===== config.mk =====
export PLATFORM = ihp-sg13g2
export DESIGN_NAME = xmr_probe_channel_arbiter
export DESIGN_NICKNAME = d
export VERILOG_FILES = /design/src/rtl/xmr_probe_channel_arbiter.sv
export SDC_FILE = /design/constraint.sdc
export NUM_CORES = 1
export LEC_CHECK = 0
export ABC_AREA = 1
export BUFFER_PORTS_ARGS = -buffer_cell sg13g2_buf_4
export CORE_MARGIN = 20
export CORE_UTILIZATION = 58
export CTS_BUF_LIST = sg13g2_buf_4
export DETAILED_ROUTE_END_ITERATION = 8
export GPL_TIMING_DRIVEN = 0
export HOLD_SLACK_MARGIN = 0.06
export PLACE_DENSITY_LB_ADDON = 0.08
export SLEW_MARGIN = 30
export SYNTH_ARGS = -nofsm -noshare
export SYNTH_HDL_FRONTEND = slang
export SYNTH_SLANG_ARGS = --single-unit
export TNS_END_PERCENT = 20

===== constraint.sdc =====
create_clock -name clk -period 3.95 [get_ports clk]
set_input_delay 0.5925 -clock clk [delete_from_list [all_inputs] [get_ports clk]]
set_output_delay 0.5925 -clock clk [all_outputs]
set_load 0.005 [all_outputs]

===== src/rtl/xmr_probe_channel_arbiter.sv =====
// Round-robin arbiter sharing one pipelined XMR probe channel among NUM_REQ
// requesters, with credit-based flow control toward the sink buffer.
module xmr_probe_channel_arbiter #(
  parameter int unsigned NUM_REQ     = 4,
  parameter int unsigned DATA_W      = 8,
  parameter int unsigned PIPE_STAGES = 2,
  parameter int unsigned CREDITS     = 4,
  localparam int unsigned ID_W       = $clog2(NUM_REQ),
  localparam int unsigned CW         = $clog2(CREDITS + 1)
) (
  input  logic                      clk,
  input  logic                      rst_n,
  input  logic [NUM_REQ-1:0]        req_valid,
  input  logic [NUM_REQ*DATA_W-1:0] req_data,
  output logic [NUM_REQ-1:0]        req_ready,
  output logic                      out_valid,
  output logic [ID_W-1:0]           out_id,
  output logic [DATA_W-1:0]         out_data,
  input  logic                      credit_return,
  output logic [CW-1:0]             credit_avail,
  output logic                      busy,
  output logic                      credit_err
);

  logic [ID_W-1:0]   rr_ptr;
  logic [CW-1:0]     credit_cnt;
  logic [CW-1:0]     credit_nxt;
  logic              err_set;
  logic              xfer;
  logic              found;
  logic [ID_W-1:0]   grant_idx;
  logic [DATA_W-1:0] grant_data;
  int unsigned       idx;
  logic              any_valid;

  logic              stg_valid [PIPE_STAGES];
  logic [ID_W-1:0]   stg_id    [PIPE_STAGES];
  logic [DATA_W-1:0] stg_data  [PIPE_STAGES];

  // Grant search starts at rr_ptr and wraps; blocked entirely with no credits.
  always_comb begin
    req_ready = '0;
    grant_idx = '0;
    found     = 1'b0;
    idx       = 0;
    if (credit_cnt != '0) begin
      for (int unsigned k = 0; k < NUM_REQ; k++) begin
        idx = (32'(rr_ptr) + k) % NUM_REQ;
        if (!found && req_valid[idx]) begin
          found          = 1'b1;
          req_ready[idx] = 1'b1;
          grant_idx      = ID_W'(idx);
        end
      end
    end
  end

  assign xfer       = found;
  assign grant_data = req_data[32'(grant_idx)*DATA_W +: DATA_W];

  // Credit bookkeeping; a return with a full pool is flagged, never counted.
  always_comb begin
    credit_nxt = credit_cnt;
    err_set    = 1'b0;
    case ({xfer, credit_return})
      2'b10: credit_nxt = credit_cnt - CW'(1);
      2'b01: begin
        if (credit_cnt == CW'(CREDITS)) err_set = 1'b1;
        else                            credit_nxt = credit_cnt + CW'(1);
      end
      default: credit_nxt = credit_cnt;
    endcase
  end

  always_ff @(posedge clk or negedge rst_n) begin
    if (!rst_n) begin
      rr_ptr     <= '0;
      credit_cnt <= CW'(CREDITS);
      credit_err <= 1'b0;
    end else begin
      if (xfer) rr_ptr <= ID_W'((32'(grant_idx) + 1) % NUM_REQ);
      credit_cnt <= credit_nxt;
      if (err_set) credit_err <= 1'b1;
    end
  end

  // Stall-free delivery pipe; stage 0 is zeroed on idle cycles.
  always_ff @(posedge clk or negedge rst_n) begin
    if (!rst_n) begin
      for (int s = 0; s < int'(PIPE_STAGES); s++) begin
        stg_valid[s] <= 1'b0;
        stg_id[s]    <= '0;
        stg_data[s]  <= '0;
      end
    end else begin
      stg_valid[0] <= xfer;
      stg_id[0]    <= xfer ? grant_idx : '0;
      stg_data[0]  <= xfer ? grant_data : '0;
      for (int s = 1; s < int'(PIPE_STAGES); s++) begin
        stg_valid[s] <= stg_valid[s-1];
        stg_id[s]    <= stg_id[s-1];
        stg_data[s]  <= stg_data[s-1];
      end
    end
  end

  always_comb begin
    any_valid = 1'b0;
    for (int s = 0; s < int'(PIPE_STAGES); s++) any_valid = any_valid | stg_valid[s];
  end

  assign out_valid    = stg_valid[PIPE_STAGES-1];
  assign out_id       = stg_id[PIPE_STAGES-1];
  assign out_data     = stg_data[PIPE_STAGES-1];
  assign credit_avail = credit_cnt;
  assign busy         = any_valid | (credit_cnt != CW'(CREDITS));

endmodule


==> impl_metrics.toml, run 1 <==
[run_status]
status = "complete, no violations"

[finish]
drive_above_1_share = 0.328
post-route-util = 0.834
diodes = 0
fin_nets = 346
syn_to_final_growth_pct = 32.2
fin_cells = 305

[global_route]
first_global_vias = 1534
track_usage = 0.0683
grt_overflow_total = 0
grt_first_pass_wirelength_um = 9690
grt_max_degree = 9
antenna_found_initial = 0

[floorplanning]
initial_utilization = 0.631
die_height_um = 113
fp.dieW_um = 113
io_pins = 59
die_area_um2 = 12900
taps = 0
core_um2 = 4960
row_count = 18

[worst_setup_path]
crit_fanout = 8
worstRegToRegCells = 15
crit_path_max_incr_delay_ns = 0.27
cp_data_required_time_ns = 3.36
r2r-end = "stg_data[10]"
path_cells = "buf_8, buf_1, xnor2_1, nand2_2, nand3_1, nor2b_2, nand3_1, nand3_1, nand2_1, inv_1, buf_4"
crit_slowest_cell = "dfrbpq_1"
end_kind = "primary output"
reg2reg_slack_ns = 1.89
timing.rr.start = "rr_ptr[0]"
worstPathArrival_ns = 1.58
startpoint_type = "flip-flop"
cp_common_cell = "nand3_1"
crit_buf_inv = 4
crit_family = "simple AND/OR/NAND/NOR gates"
worst-setup-path-type = "reg -> out"

[detailed_routing]
dr_wl_metal4_um = 91
avgViaCountPerCell = 4.92
dr.pass1.iters = 4
wl_metal2_um = 3220
wirelength_um = 6040
top_layer = "Metal4"
wl_per_cell_um = 19.8
wl_metal3_um = 2730
antenna_left = 0
drt_iter0_drc = 66
drc = 0
num_vias = 1502

[cts]
cts.sinks = 28
cts.path.max_buffers = 2
clk_latency_ns = 0.19
post-cts-setup-buffers = 0
ctsResizeCount = 0
cts-root-buf = "buf_4"
cts_hold_buffers = 0
h-tree-depth = 2
path_clk_slew_ns = 0.04
tritoncts = "built"
cts_buffers = 5

[sta]
drv_fanout = 0
fmax_mhz = 460
fin_skew_ns = 0.00284
fin_setup_tns_ns = 0
setup_violations = 0
worst_slew_pin_slew_ns = 0.338
setup_ws_ns = 1.78
drv_slew = 0
period_minus_slack_ns = 2.17
finalHoldViolCount = 0
finalCritPeriodShare = 0.550
rsz0062_at_grt = "no"
slew-limit-headroom = 0.865

[synth]
synthesis.area_um2 = 3130
avgSynthCellArea_um2 = 13.7
syn_nets = 268
yosys_warnings = 1
syn_inst = 229
synthFlopType = "dfrbpq_1"
ys_types = 28
ys_seq_elements = 28
yosysSeqAreaShare = 0.438

[place]
dp.cells = 300
place_ws_ns = 1.77
finalWeightedCongestion = 0.581
numPortBuffers = 58
dpl.hpwl_um = 5030

[worst_hold_path]
hold_end = "out_data[3]"
worstHoldStart = "stg_data[11]"
holdPathStages = 0
hp-class = "reg -> reg"

[job]
max_cap_viol_count = 0
-- registers in the layout, indices dropped and copies added, names as in the netlist --
signal / count
credit_err: 1
stg_data: 8
out_data: 8
out_id: 2
rr_ptr: 2
stg_id: 2
out_valid: 1
credit_avail: 3
stg_valid: 1
-- logic make-up (layout without fill, tap and decap cells) --
logic type / Yosys count / count (layout) / share of synthesized area
simple gates: 124 / 124 / 0.349
buf+inv: 52 / 128 / 0.122
flops: 28 / 28 / 0.438
compound gates: 19 / 19 / 0.0631
xor+xnor: 6 / 6 / 0.0278
-- cells in the mapped netlist (3+ instances only) --
master    instances  area [µm²]
buf_1            10        72.6
nand2_2          14         152
xnor2_1           3        43.5
nand2_1          37         269
nand3_1          27         245
nand2b_2          8         116
dfrbpq_1         28        1370
nor2_2            3        32.7
nor2_1           26         189
xor2_1            3        43.5
a21oi_1          12         109
inv_1            33         180
nor3_1            3        27.2
-- layout make-up --
class / instances / area (µm²)
clock buffers: 5 / 72.6
flip-flops and latches: 28 / 1370
multi-input cells: 149 / 1380
inverters: 36 / 216
repair buffers: 71 / 936
plain buffers: 16 / 167
fillers: 205 / 824
-- cell usage in the layout (no fill, tap or decap) --
cell       n
buf_4     65
nand2_1   37
inv_1     33
dfrbpq_1  28
nand3_1   27
nor2_1    26
buf_1     23
nand2_2   14
a21oi_1   12
nand2b_2   8
nor3_1     3
xor2_1     3
xnor2_1    3
nor2_2     3
buf_8      2
a21oi_2    2
buf_2      2
nand4_1    2
nand2b_1   2
a21o_1     2
inv_4      1
inv_2      1
inv_8      1
nor2b_2    1
a221oi_1   1
a22oi_1    1
nor2b_1    1
o21ai_1    1
-- worst max path at each step --
stage / start / endpoint / slack (ns) / cells after the start
2_1_floorplan: req_valid[1] / req_ready[2] / 2.12 / 10
3_5_place_dp: req_valid[2] / stg_data[12] / 1.77 / 17
5_1_grt: rr_ptr[0] / req_ready[0] / 1.62 / 10
6_report: rr_ptr[0] / req_ready[1] / 1.78 / 11
4_1_cts: rr_ptr[0] / req_ready[1] / 1.76 / 11
3_3_place_gp: req_valid[2] / req_ready[2] / 1.87 / 12
-- metrics by stage --
stage               hold WS [ns]  area (µm²)
floorplan                  0.184        3130
global placement           0.184        3970
detailed placement         0.184        4070
CTS                        0.196        4140
global route               0.199        4140
finish                     0.196        4140
-- layer usage --
layer / vias to the layer above / track usage
Metal1: 875 / -
Metal2: 605 / 0.173
Metal3: 22 / 0.108
Metal4: 0 / 0
Metal5: - / 0
Power of run 1 is left out: the tool's default activity adds up to more than one toggle a clock period on the data nets, which glitch-free logic cannot reach.
==> run 2: changes to the inputs <==
--- a/config.mk
+++ b/config.mk
@@ -7,8 +7,9 @@
 export LEC_CHECK = 0
 export ABC_AREA = 1
 export BUFFER_PORTS_ARGS = -buffer_cell sg13g2_buf_4
+export CORE_ASPECT_RATIO = 0.7
 export CORE_MARGIN = 20
-export CORE_UTILIZATION = 58
+export CORE_UTILIZATION = 54
 export CTS_BUF_LIST = sg13g2_buf_4
 export DETAILED_ROUTE_END_ITERATION = 8
 export GPL_TIMING_DRIVEN = 0
==> constraint.sdc (replaced) <==
create_clock -name clk -period 2 [get_ports clk]
set_input_delay 0.3 -clock clk [delete_from_list [all_inputs] [get_ports clk]]
set_output_delay 0.3 -clock clk [all_outputs]
set_load 0.005 [all_outputs]
==> run 2 against run 1 <==
  * Routed wire length rose by 7.2%
  * Final cell count rose by 2.0%
  * Non-clock buffer count rose by 6
  * Global-route usage rose by 0.12 points
  * Count of clock-buffer cells in the layout did not move
  * Sequential cell count did not move
  * Critical path depth did not move
  * Core utilization fell by 7.0 points
  * Via count rose by 6.9%
  * Die area rose by 5.5%
  * Cell area rose by 1.2%
  * Register-to-register slack got worse by 1.7 ns
  * Critical endpoint is now req_ready[0]
==> impl_metrics.toml, run 2 (synthesis results as in run 1) <==
[global_route]
first_global_vias = 1661
grt_first_pass_wirelength_um = 10600
grt_overflow_total = 0
track_usage = 0.0695
grt_max_degree = 9
antenna_found_initial = 0

[finish]
drive_above_1_share = 0.334
final_cell_mix = "buf_4 (65), nand2_1 (37), inv_1 (33)"
fillers = 247
diodes = 0
fin_nets = 352
layout_commonest_cell = "buf_4"
syn_to_final_growth_pct = 33.8

[sta]
rsz0062_at_grt = "no"
finalCritPeriodShare = 0.922
setup_violations = 0
period_minus_slack_ns = 1.84
fmax_mhz = 542
slew-limit-headroom = 0.865
worst_slew_pin_slew_ns = 0.337
fin_hold_ws_ns = 0.196
fin_skew_ns = 0.00785
finalHoldViolCount = 0
drv_fanout = 0
drv_slew = 0

[worst_hold_path]
hold_end = "out_data[1]"
hp-class = "reg -> reg"
worstHoldStart = "stg_data[9]"
holdPathStages = 0

[detailed_routing]
wirelength_um = 6470
dr_wl_metal4_um = 95
wl_metal2_um = 3320
dr.pass1.iters = 4
antenna_left = 0
wl_per_cell_um = 20.8
wl_metal3_um = 3060
drc = 0
avgViaCountPerCell = 5.16
drt_iter0_drc = 52
num_vias = 1605

[worst_setup_path]
reg2reg_slack_ns = 0.19
cp_data_required_time_ns = 1.70
worst-setup-path-type = "reg -> out"
crit_fanout = 8
worstRegToRegCells = 16
r2r-end = "stg_data[12]"
startpoint_type = "flip-flop"
worstPathArrival_ns = 1.54
timing.rr.start = "rr_ptr[0]"
end_kind = "primary output"

[cts]
h-tree-depth = 2
clk_latency_ns = 0.20
tritoncts = "built"
cts.sinks = 28
cts_buffers = 5
path_clk_slew_ns = 0.05
cts-root-buf = "buf_4"
cts.path.max_buffers = 2

[floorplanning]
taps = 0
core_um2 = 5490
io_pins = 59
die_area_um2 = 13600
fp.dieW_um = 131
die_height_um = 104
row_count = 16
initial_utilization = 0.571

[run_status]
status = "complete, no violations"

[place]
numPortBuffers = 58
dpl.hpwl_um = 5320
finalWeightedCongestion = 0.563

[job]
max_cap_viol_count = 0
## run 2: layout make-up
type,instances,area (µm²),share of cell area
multi-input combinational,149,1380,0.329
sequential,28,1370,0.327
inverter,36,216,0.0515
buffer,16,167,0.0398
timing repair buffer,77,987,0.235
clock buffer,5,72.6,0.0173
## run 2: repair_timing
item | in CTS | in global routing
endpoints found under the setup margin | 7 | 12
hold buffers | 0 | 0
setup buffers | 0 | 6
pin swaps | 0 | 2
resized for setup | 1 | 3
## run 2: worst max path at each step
stage                 startpoint      endpoint  slack, ns
floorplan           req_valid[1]  stg_data[11]       0.70
global placement    req_valid[2]  stg_data[15]       0.41
detailed placement     rr_ptr[0]  stg_data[15]      -0.01
CTS                    rr_ptr[0]  stg_data[15]       0.03
global route           rr_ptr[0]  req_ready[1]       0.03
finish                 rr_ptr[0]  req_ready[0]       0.16
## run 2: per-layer routing
metal	vias to the layer above	share of wire	track usage
Metal4	0	0.015	0
Metal3	24	0.47	0.116
Metal1	890	-	-
Metal5	-	0	0
Metal2	691	0.51	0.169
## run 2: per-stage QoR
stage | TNS, ns | util | area, µm² | std cells | setup WS (ns)
6_report | 0 | 0.764 | 4190 | 311 | 0.155
5_1_grt | 0 | 0.764 | 4190 | 311 | 0.0262
4_1_cts | 0 | 0.755 | 4140 | 305 | 0.0260
3_5_place_dp | -0.0233 | 0.741 | 4070 | 300 | -0.0136
3_3_place_gp | 0 | 0.724 | 3970 | 287 | 0.408
2_1_floorplan | 0 | - | 3130 | 229 | 0.702
## run 2: worst max-delay path, stage by stage (launching register included)
cell and delay (ns):
dfrbpq_1 0.26, inv_4 0.05, buf_8 0.08, buf_2 0.12, nand2_1 0.07, nand2_2 0.08, nor2_1 0.14, nor2_2 0.09
a21o_1 0.14, a221oi_1 0.15, nor2_1 0.08, buf_4 0.10
Power of run 2 is left out for the same reason.
==> run 3: changes to the inputs <==
--- a/config.mk
+++ b/config.mk
@@ -14,6 +14,7 @@
 export DETAILED_ROUTE_END_ITERATION = 8
 export GPL_TIMING_DRIVEN = 0
 export HOLD_SLACK_MARGIN = 0.06
+export MAX_ROUTING_LAYER = Metal4
 export PLACE_DENSITY_LB_ADDON = 0.08
 export SLEW_MARGIN = 30
 export SYNTH_ARGS = -nofsm -noshare
==> run 3 against run 2 <==
  * Core utilization stayed put
  * Clock skew is 0.0016 ns higher
  * Critical path depth stayed put
  * Global-route usage is 2.8 points higher
  * Routed wire length is 0.62% lower
  * Highest routed layer unchanged
  * Sequential share of layout area stayed put
  * Fmax is 0.18% higher
==> impl_metrics.toml, run 3 (synthesis results as in run 1) <==
[run_status]
status = "complete, no violations"

[floorplanning]
row_count = 16
io_pins = 59
die_area_um2 = 13600
core_um2 = 5490
fp.dieW_um = 131
taps = 0
die_height_um = 104
initial_utilization = 0.571

[sta]
finalCritPeriodShare = 0.921
worst_slew_pin_slew_ns = 0.329
drv_fanout = 0
drv_slew = 0
fin_skew_ns = 0.00942
slew-limit-headroom = 0.869
setup_violations = 0
period_minus_slack_ns = 1.84
fmax_mhz = 543
rsz0062_at_grt = "no"
finalHoldViolCount = 0

[worst_setup_path]
end_kind = "primary output"
worstPathArrival_ns = 1.54
worstRegToRegCells = 16
crit_fanout = 8
worst-setup-path-type = "reg -> out"
cp_data_required_time_ns = 1.70
startpoint_type = "flip-flop"

[finish]
syn_to_final_growth_pct = 33.8
fillers = 247
diodes = 0
fin_nets = 352
layout_commonest_cell = "buf_4"
final_cell_mix = "buf_4 (65), nand2_1 (37), inv_1 (33)"
drive_above_1_share = 0.334
post-route-util = 0.764

[cts]
cts_hold_buffers = 0
tritoncts = "built"
clk_latency_ns = 0.20
h-tree-depth = 2
cts.path.max_buffers = 2
path_clk_slew_ns = 0.05
cts.sinks = 28
cts-root-buf = "buf_4"
cts_buffers = 5

[global_route]
track_usage = 0.0975
first_global_vias = 1671
grt_max_degree = 9
grt_first_pass_wirelength_um = 10700
antenna_found_initial = 0
grt_overflow_total = 0

[detailed_routing]
drt_iter0_drc = 63
wl_metal2_um = 3270
avgViaCountPerCell = 5.13
num_vias = 1596
wl_metal3_um = 3060
dr.pass1.iters = 4
drc = 0
wirelength_um = 6430
wl_per_cell_um = 20.7
top_layer = "Metal4"
dr_wl_metal4_um = 102
antenna_left = 0

[place]
numPortBuffers = 58
dpl.hpwl_um = 5320
finalWeightedCongestion = 0.706

[job]
max_cap_viol_count = 0

[worst_hold_path]
holdPathStages = 0
hp-class = "reg -> reg"
[run 3: cell counts in the layout (fill, tap and decap cells not counted)]
Identical to the previous run, type by type.
[run 3: metal layers]
layer   global-route usage  up-vias
Metal4                   0        0
Metal1                   -      890
Metal2               0.170      683
Metal5                   -        -
Metal3               0.116       23
[run 3: critical path: stages (launching register included)]
cell	delay, ns
dfrbpq_1	0.26
inv_4	0.05
buf_8	0.08
buf_2	0.12
nand2_1	0.07
nand2_2	0.08
nor2_1	0.14
nor2_2	0.09
a21o_1	0.14
a221oi_1	0.15
nor2_1	0.08
buf_4	0.10
[run 3: final cells by class]
cell class / count / area [µm²] / area share
sequential: 28 / 1370 / 0.327
inverter: 36 / 216 / 0.0515
multi-input combinational: 149 / 1380 / 0.329
clock buffer: 5 / 72.6 / 0.0173
timing repair buffer: 77 / 987 / 0.235
buffer: 16 / 167 / 0.0398
[run 3: final timing paths]
check | start | end | slack (ns)
min | stg_data[9] | out_data[1] | 0.20
min reg2reg | stg_data[9] | out_data[1] | 0.20
max | rr_ptr[0] | req_ready[0] | 0.16
max in group asynchronous | rst_n | out_id[0] | 0.96
min in group asynchronous | rst_n | rr_ptr[0] | 0.53
max reg2reg | rr_ptr[0] | stg_data[12] | 0.20
[run 3: what timing repair did]
item	in CTS	in global routing
pin swaps	0	2
setup endpoints to repair	7	12
setup buffers	0	6
gates resized for setup	1	3
[run 3: through the flow]
| stage | std cells | setup TNS (ns) | instance area (µm²) | hold slack (ns) | setup WS, ns |
|---|---|---|---|---|---|
| final | 311 | 0 | 4190 | 0.196 | 0.159 |
| after global routing | 311 | 0 | 4190 | 0.200 | 0.0261 |
| after CTS | 305 | 0 | 4140 | 0.196 | 0.0260 |
| after detailed placement | 300 | -0.0233 | 4070 | 0.184 | -0.0136 |
| after global placement | 287 | 0 | 3970 | 0.184 | 0.408 |
| after floorplan | 229 | 0 | 3130 | 0.184 | 0.702 |
Power of run 3 is left out for the same reason.
